--- src/rtl/icache_ctrl_pkg.sv ---
// Shared system definitions for the instruction cache: address width,
// memory bus command encoding and the miss-handling FSM states.
package icache_ctrl_pkg;

  localparam int unsigned XLEN   = 32;
  localparam int unsigned LINE_W = 64;
  localparam int unsigned OFF_W  = 3;

  typedef enum logic [1:0] {
    BUS_NONE = 2'h0,
    BUS_LOAD = 2'h1
  } bus_cmd_e;

  typedef enum logic [1:0] {
    IDLE = 2'h0,
    REQ  = 2'h1,
    WAIT = 2'h2
  } icache_state_e;

  // Clears the byte-offset bits so the address names a whole 64-bit line.
  function automatic logic [XLEN-1:0] line_addr(input logic [XLEN-1:0] addr);
    return addr & ~XLEN'((1 << OFF_W) - 1);
  endfunction

endpackage

--- src/rtl/icache_ctrl_if.sv ---
// Fetch-side and memory-side signals of the instruction cache, bundled.
// slave is the cache; master is the fetch unit plus memory model.
interface icache_ctrl_if #(
  parameter int unsigned TAG_W = 4
);
  import icache_ctrl_pkg::*;

  logic [XLEN-1:0]   proc2Icache_addr;
  logic [LINE_W-1:0] Icache2proc_data;
  logic              Icache2proc_data_valid;
  bus_cmd_e          proc2mem_command;
  logic [XLEN-1:0]   proc2mem_addr;
  logic [TAG_W-1:0]  mem2proc_response;
  logic [LINE_W-1:0] mem2proc_data;
  logic [TAG_W-1:0]  mem2proc_tag;

  modport slave (
    input  proc2Icache_addr,
    input  mem2proc_response,
    input  mem2proc_data,
    input  mem2proc_tag,
    output Icache2proc_data,
    output Icache2proc_data_valid,
    output proc2mem_command,
    output proc2mem_addr
  );

  modport master (
    output proc2Icache_addr,
    output mem2proc_response,
    output mem2proc_data,
    output mem2proc_tag,
    input  Icache2proc_data,
    input  Icache2proc_data_valid,
    input  proc2mem_command,
    input  proc2mem_addr
  );

endinterface

--- src/rtl/icache_mem.sv ---
// Direct-mapped tag/valid/data storage: one registered write port and one
// asynchronous read port. Only the valid bits are reset.
module icache_mem
  import icache_ctrl_pkg::*;
#(
  parameter int unsigned NUM_LINES = 32,
  parameter int unsigned LTAG_W    = 24,
  localparam int unsigned IDX_W    = $clog2(NUM_LINES)
) (
  input  logic              clock,
  input  logic              reset,
  input  logic              wr_en,
  input  logic [IDX_W-1:0]  wr_idx,
  input  logic [LTAG_W-1:0] wr_tag,
  input  logic [LINE_W-1:0] wr_data,
  input  logic [IDX_W-1:0]  rd_idx,
  output logic              rd_valid,
  output logic [LTAG_W-1:0] rd_tag,
  output logic [LINE_W-1:0] rd_data
);

  logic [NUM_LINES-1:0] valid;
  logic [LTAG_W-1:0]    tags  [NUM_LINES];
  logic [LINE_W-1:0]    lines [NUM_LINES];

  always_ff @(posedge clock or posedge reset) begin
    if (reset) begin
      valid <= '0;
    end else if (wr_en) begin
      valid[wr_idx] <= 1'b1;
    end
  end

  // Payload arrays carry no reset; valid gates every use of them.
  always_ff @(posedge clock) begin
    if (wr_en) begin
      tags[wr_idx]  <= wr_tag;
      lines[wr_idx] <= wr_data;
    end
  end

  assign rd_valid = valid[rd_idx];
  assign rd_tag   = tags[rd_idx];
  assign rd_data  = lines[rd_idx];

endmodule

--- src/rtl/icache_ctrl.sv ---
// Direct-mapped instruction cache controller: zero-latency lookup and a
// single outstanding tagged line fill from memory.
module icache_ctrl
  import icache_ctrl_pkg::*;
#(
  parameter int unsigned NUM_LINES = 32,
  parameter int unsigned TAG_W     = 4
) (
  input  logic         clock,
  input  logic         reset,
  icache_ctrl_if.slave bus
);

  localparam int unsigned IDX_W  = $clog2(NUM_LINES);
  localparam int unsigned LTAG_W = XLEN - OFF_W - IDX_W;

  icache_state_e    state, state_n;
  logic [XLEN-1:0]  miss_addr, miss_addr_n;
  logic [TAG_W-1:0] pend_tag, pend_tag_n;
  logic             fill_en;

  logic [XLEN-1:0]   cur_line;
  logic [IDX_W-1:0]  cur_idx;
  logic [LTAG_W-1:0] cur_tag;
  logic              rd_valid;
  logic [LTAG_W-1:0] rd_tag;
  logic [LINE_W-1:0] rd_data;
  logic              hit;

  assign cur_line = line_addr(bus.proc2Icache_addr);
  assign cur_idx  = cur_line[OFF_W +: IDX_W];
  assign cur_tag  = cur_line[XLEN-1 -: LTAG_W];

  icache_mem #(
    .NUM_LINES (NUM_LINES),
    .LTAG_W    (LTAG_W)
  ) u_mem (
    .clock    (clock),
    .reset    (reset),
    .wr_en    (fill_en),
    .wr_idx   (miss_addr[OFF_W +: IDX_W]),
    .wr_tag   (miss_addr[XLEN-1 -: LTAG_W]),
    .wr_data  (bus.mem2proc_data),
    .rd_idx   (cur_idx),
    .rd_valid (rd_valid),
    .rd_tag   (rd_tag),
    .rd_data  (rd_data)
  );

  assign hit = rd_valid && (rd_tag == cur_tag);

  assign bus.Icache2proc_data_valid = hit;
  assign bus.Icache2proc_data       = rd_data;
  assign bus.proc2mem_command       = (state == REQ) ? BUS_LOAD : BUS_NONE;
  assign bus.proc2mem_addr          = miss_addr;

  always_ff @(posedge clock or posedge reset) begin
    if (reset) begin
      state     <= IDLE;
      miss_addr <= '0;
      pend_tag  <= '0;
    end else begin
      state     <= state_n;
      miss_addr <= miss_addr_n;
      pend_tag  <= pend_tag_n;
    end
  end

  // Acceptance in REQ wins over a same-cycle redirect: the old request was
  // already on the bus and memory has committed to it.
  always_comb begin
    state_n     = state;
    miss_addr_n = miss_addr;
    pend_tag_n  = pend_tag;
    fill_en     = 1'b0;
    unique case (state)
      IDLE: begin
        if (!hit) begin
          miss_addr_n = cur_line;
          state_n     = REQ;
        end
      end
      REQ: begin
        if (bus.mem2proc_response != '0) begin
          pend_tag_n = bus.mem2proc_response;
          state_n    = WAIT;
        end else if (cur_line != miss_addr) begin
          if (hit) begin
            state_n = IDLE;
          end else begin
            miss_addr_n = cur_line;
          end
        end
      end
      WAIT: begin
        if ((pend_tag != '0) && (bus.mem2proc_tag == pend_tag)) begin
          fill_en    = 1'b1;
          pend_tag_n = '0;
          state_n    = IDLE;
        end
      end
      default: state_n = IDLE;
    endcase
  end

endmodule

--- src/flat_wrapper.sv ---
// flat-port wrapper written by rule: the top's interface ports become plain ports
module icache_ctrl_flat import icache_ctrl_pkg::*;
#(
  parameter int unsigned NUM_LINES = 32,
  parameter int unsigned TAG_W     = 4
)
  (clock, reset, bus_proc2Icache_addr, bus_mem2proc_response, bus_mem2proc_data, bus_mem2proc_tag, bus_Icache2proc_data, bus_Icache2proc_data_valid, bus_proc2mem_command, bus_proc2mem_addr);
  icache_ctrl_if #(.TAG_W(TAG_W)) bus_i ();
  input  logic clock;
  input  logic reset;
  input wire logic [$bits(bus_i.proc2Icache_addr)-1:0] bus_proc2Icache_addr;
  input wire logic [$bits(bus_i.mem2proc_response)-1:0] bus_mem2proc_response;
  input wire logic [$bits(bus_i.mem2proc_data)-1:0] bus_mem2proc_data;
  input wire logic [$bits(bus_i.mem2proc_tag)-1:0] bus_mem2proc_tag;
  output wire logic [$bits(bus_i.Icache2proc_data)-1:0] bus_Icache2proc_data;
  output wire logic [$bits(bus_i.Icache2proc_data_valid)-1:0] bus_Icache2proc_data_valid;
  output wire logic [$bits(bus_i.proc2mem_command)-1:0] bus_proc2mem_command;
  output wire logic [$bits(bus_i.proc2mem_addr)-1:0] bus_proc2mem_addr;
  assign bus_i.proc2Icache_addr = bus_proc2Icache_addr;
  assign bus_i.mem2proc_response = bus_mem2proc_response;
  assign bus_i.mem2proc_data = bus_mem2proc_data;
  assign bus_i.mem2proc_tag = bus_mem2proc_tag;
  assign bus_Icache2proc_data = bus_i.Icache2proc_data;
  assign bus_Icache2proc_data_valid = bus_i.Icache2proc_data_valid;
  assign bus_proc2mem_command = bus_i.proc2mem_command;
  assign bus_proc2mem_addr = bus_i.proc2mem_addr;
  icache_ctrl #(.NUM_LINES(NUM_LINES), .TAG_W(TAG_W)) u_core (.clock(clock), .reset(reset), .bus(bus_i));
endmodule
--- config.mk ---
export PLATFORM = ihp-sg13g2
export DESIGN_NAME = icache_ctrl_flat
export DESIGN_NICKNAME = d
export VERILOG_FILES = /design/src/rtl/icache_ctrl_pkg.sv /design/src/rtl/icache_ctrl_if.sv /design/src/rtl/icache_mem.sv /design/src/rtl/icache_ctrl.sv /design/src/flat_wrapper.sv
export SDC_FILE = /design/constraint.sdc
export NUM_CORES = 2
export LEC_CHECK = 0
export BUFFER_PORTS_ARGS = -buffer_cell sg13g2_buf_2
export CAP_MARGIN = 40
export CORE_UTILIZATION = 63
export CTS_BUF_LIST = sg13g2_buf_8
export DETAILED_ROUTE_END_ITERATION = 7
export PLACE_DENSITY = 0.9
export SYNTH_ARGS = -nofsm -noshare
export SYNTH_HDL_FRONTEND = slang
export SYNTH_SLANG_ARGS = --single-unit
--- constraint.sdc ---
create_clock -name clock -period 2.18 [get_ports clock]
set_clock_uncertainty 0.15 [all_clocks]
set_input_delay 0.109 -clock clock [delete_from_list [all_inputs] [get_ports clock]]
set_output_delay 0.109 -clock clock [all_outputs]
set_load 0.03 [all_outputs]
==> impl_metrics.sql <==
INSERT INTO impl_metrics (metric_group, metric, value, unit) VALUES
('outcome', 'status', 'finished with violations', ''),
('outcome', 'violations', 'max-fanout violations, negative setup slack', ''),
('logic_synthesis', 'yosysTopAreaCell', 'dfrbpq_1', ''),
('clock_network', 'numClockSinks', '2883', ''),
('logic_synthesis', 'postSynth.topFlopCell', 'dfrbpq_1', ''),
('logic_synthesis', 'ys_seq_area_share', '58.50', '%'),
('setup_path', 'end_kind', 'primary output', ''),
('worst_hold_path', 'min_from', 'bus_mem2proc_data[21]', ''),
('global_routing', 'number_of_global_route_vias_before_repair', '90670', ''),
('setup_path', 'setup.reg_to_reg.worst_slack', '-0.50', 'ns'),
('die', 'initial_cell_density_of_the_core', '63.33', '%'),
('route', 'routed_wirelength', '697.1', 'mm'),
('power', 'p_leak', '8033', 'nW'),
('logic_synthesis', 'netlist_top_cells_area', 'dfrbpq_1, mux2_1, mux4_1, buf_1, buf_2', ''),
('clock_network', 'cts_max_level', '6', ''),
('logic_synthesis', 'number_of_different_library_cells_in_the_post_synthesis_netlist', '40', ''),
('setup_path', 'maximum_net_fanout_on_the_critical_path', '2', ''),
('run', 'max_capacitance_violation_count', '0', ''),
('clock_network', 'cts_max_path_buffers', '4', ''),
('power', 'power_density', '419.5', 'nW/µm²'),
('clock_network', 'cts.root.buffer_cell', 'buf_8', ''),
('final_layout', 'layout.cells.non_filler', '12780', ''),
('final_layout', 'final_nets', '12860', ''),
('route', 'drt_pre_antenna_iters', '5', ''),
('setup_path', 'worst_r2r_endpoint', 'u_core.bus.proc2mem_addr[22]$_DFFE_PP0P_', ''),
('setup_path', 'path_class', 'reg -> out', ''),
('setup_path', 'crit_path_start', 'u_core.u_mem.tags[9][3]$_DFFE_PP_', ''),
('final_layout', 'num_antenna_cells', '0', ''),
('power', 'power.switching', '25.13', 'mW'),
('setup_path', 'timing.rr.start', 'u_core.u_mem.tags[9][3]$_DFFE_PP_', ''),
('power', 'sw_frac_of_total', '19.79', '%'),
('die', 'floorplan_die_area', '427800', 'µm²'),
('route', 'vias_per_cell', '7.731', ''),
('worst_hold_path', 'hold-path-cell-count', '3', ''),
('global_routing', 'pin_count_of_the_biggest_net_entering_global_routing', '17', ''),
('placed_design', 'io_buffers', '197', ''),
('setup_path', 'cp.required', '1.92', 'ns'),
('logic_synthesis', 'synthesis.instances', '8194', ''),
('die', 'placement_row_count', '163', ''),
('timing', 'max_slew_margin', '81.59', '%'),
('route', 'drt-wirelength-per-cell', '54.56', 'µm'),
('final_layout', 'layout.core_utilization', '79.41', '%'),
('timing', 'max_fanout_violation_count', '1', ''),
('setup_path', 'arrival', '2.75', 'ns'),
('route', 'detailedRoute.firstIterationViolations', '11550', ''),
('logic_synthesis', 'synth_common_cells', 'mux2_1, dfrbpq_1, mux4_1, buf_1, buf_2', ''),
('route', 'drcViolationCount', '0', ''),
('setup_path', 'crit_path_start_kind', 'flop', ''),
('die', 'ios', '205', ''),
('placed_design', 'dpl.hpwl', '382.8', 'mm'),
('timing', 'fmaxAchievable', '332.8', 'MHz'),
('clock_network', 'insertion_delay_of_the_later_clocked_pin_in_the_worst_skew_pair', '0.57', 'ns'),
('die', 'num_tap_cells', '0', ''),
('timing', 'timing.final.setup_violations', '2775', ''),
('final_layout', 'drive_gt1_share', '13.92', '%'),
('power', 'pwr-share-comb', '11.4', '%'),
('timing', 'timing.final.ws_setup', '-0.8246', 'ns'),
('placed_design', 'dp.cells', '11850', ''),
('timing', 'drv_slew', '0', ''),
('timing', 'rsz_0062_raised_after_global_routing', 'true', ''),
('timing', 'timing.final.hold_violations', '0', ''),
('global_routing', 'grt_first_pass_wirelength', '838.2', 'mm'),
('power', 'internal_power', '101.9', 'mW'),
('timing', 'total_negative_slack', '-371.16', 'ns'),
('clock_network', 'tritoncts.num_buffers', '442', ''),
('logic_synthesis', 'synth_seq_cells', '2883', ''),
('die', 'fp.dieH', '654.0', 'µm'),
('die', 'fp.coreArea', '381200', 'µm²'),
('logic_synthesis', 'post-synth-top-count-cell', 'mux2_1', ''),
('timing', 'worst_slew_pin_slew', '0.4615', 'ns'),
('logic_synthesis', 'post-synth-top-area-fraction', '58.50', '%');
registers in the layout, summed over array words and instances, names as in the netlist:
| name | cells |
|---|---|
| u_core.u_mem.valid | 32 |
| u_core.u_mem.tags | 768 |
| u_core.u_mem.lines | 2048 |
| u_core.state | 2 |
| u_core.bus.proc2mem_addr | 29 |
| u_core.pend_tag | 4 |
cell usage in the layout, fill, tap and decap left out, types with 7 or more instances in the layout:
cell	Yosys	layout
mux2_1	3009	3002
dfrbpq_1	2883	2876
tiehi	1	2816
buf_1	486	827
mux4_1	801	801
buf_8	41	782
buf_2	317	411
buf_16	22	379
dlygate4sd3_1	0	189
buf_4	95	135
nor2_1	99	83
nand2b_1	42	42
a22oi_1	41	41
nand2_1	47	38
xor2_1	36	36
o21ai_1	34	34
or2_1	33	31
nand3_1	26	26
xnor2_1	21	21
nand4_1	20	20
nor2_2	2	18
inv_1	16	18
nor3_1	19	16
nor2b_1	15	15
nor4_1	18	15
nor4_2	8	11
a21oi_1	12	11
or4_1	10	10
nand2_2	0	9
nor3_2	4	7
and2_1	7	7
mux2_2	0	7
dfrbpq_2	0	7
per-layer routing:
metal / routed length [µm] / part of all wire, % / track usage, %
Metal2: 343900 / 49 / 43.53
Metal3: 260300 / 37 / 24.94
Metal4: 90370 / 13 / 2.006
Metal5: 2597 / 0.37 / 0.04898
area by class of cell:
| type | count | area (µm²) |
|---|---|---|
| clock buffers | 465 | 10970 |
| fillers | 10190 | 78470 |
| inverters | 19 | 114.3 |
| clock inverters | 4 | 23.59 |
| multi-input cells | 4329 | 90480 |
| repair buffers | 2258 | 39450 |
| flip-flops and latches | 2883 | 141200 |
| tie cells | 2820 | 20470 |
worst max-delay path by stage:
stage / to / cells after the start
2_1_floorplan: u_core.state[0]$_DFFE_PP0P_ / 12
3_5_place_dp: u_core.bus.proc2mem_addr[5]$_DFFE_PP0P_ / 18
5_1_grt: bus_Icache2proc_data_valid / 12
6_report: bus_Icache2proc_data_valid / 11
3_3_place_gp: u_core.bus.proc2mem_addr[16]$_DFFE_PP0P_ / 16
4_1_cts: bus_Icache2proc_data_valid / 11
through the flow:
step                      total power, mW  worst slack (ns)  instance area [µm²]  hold slack [ns]
final                               127.0           -0.8246               302700           0.1079
after global routing                128.7           -0.9814               302700        0.0002461
after CTS                           123.0           -0.6592               291600         0.001810
after detailed placement            94.13           -0.9075               275300           0.1252
after global placement              93.36           -0.7303               275300           0.1227
after floorplan                     90.29           0.08184               261900          0.05783
kinds of logic (layout without fill, tap and decap cells):
kind of cell / after synthesis / after routing / share of synthesized area (%)
muxes: 3810 / 3810 / 35.26
buffers and inverters: 980 / 2746 / 4.084
DFF: 2883 / 2883 / 58.50
other: 2 / 2820 / 0.006013
AOI/OAI and AO/OA: 96 / 96 / 0.4097
xor gates and xnor gates: 57 / 57 / 0.3427
and+or+nand+nor: 366 / 366 / 1.398
critical path: stages (launching register included):
cell      delay, ns
dfrbpq_1       0.25
mux4_1         0.25
nor3_1         0.08
or2_1          0.15
nor4_1         0.36
buf_2          0.20
xor2_1         0.13
nor4_1         0.23
nand2_1        0.13
nor3_2         0.14
buf_2          0.15
buf_8          0.10
power groups by stage:
stage | Combinational [mW] | Sequential [mW] | Clock [mW]
2_1_floorplan | 9.15 | 81.1 | 0
3_3_place_gp | 11.8 | 81.6 | 0
3_5_place_dp | 12.2 | 81.9 | 0
4_1_cts | 12.9 | 81.3 | 28.8
5_1_grt | 15.0 | 82.0 | 31.7
6_report | 14.5 | 81.9 | 30.6
timing repair:
action,in CTS,in global routing
endpoints found under the setup margin,996,2688
setup buffers,44,237
hold buffers,188,4
endpoints found under the hold margin,1989,4
resized for setup,371,694
pin swaps,21,29
Note: power is estimated with default switching activity, not from simulation.
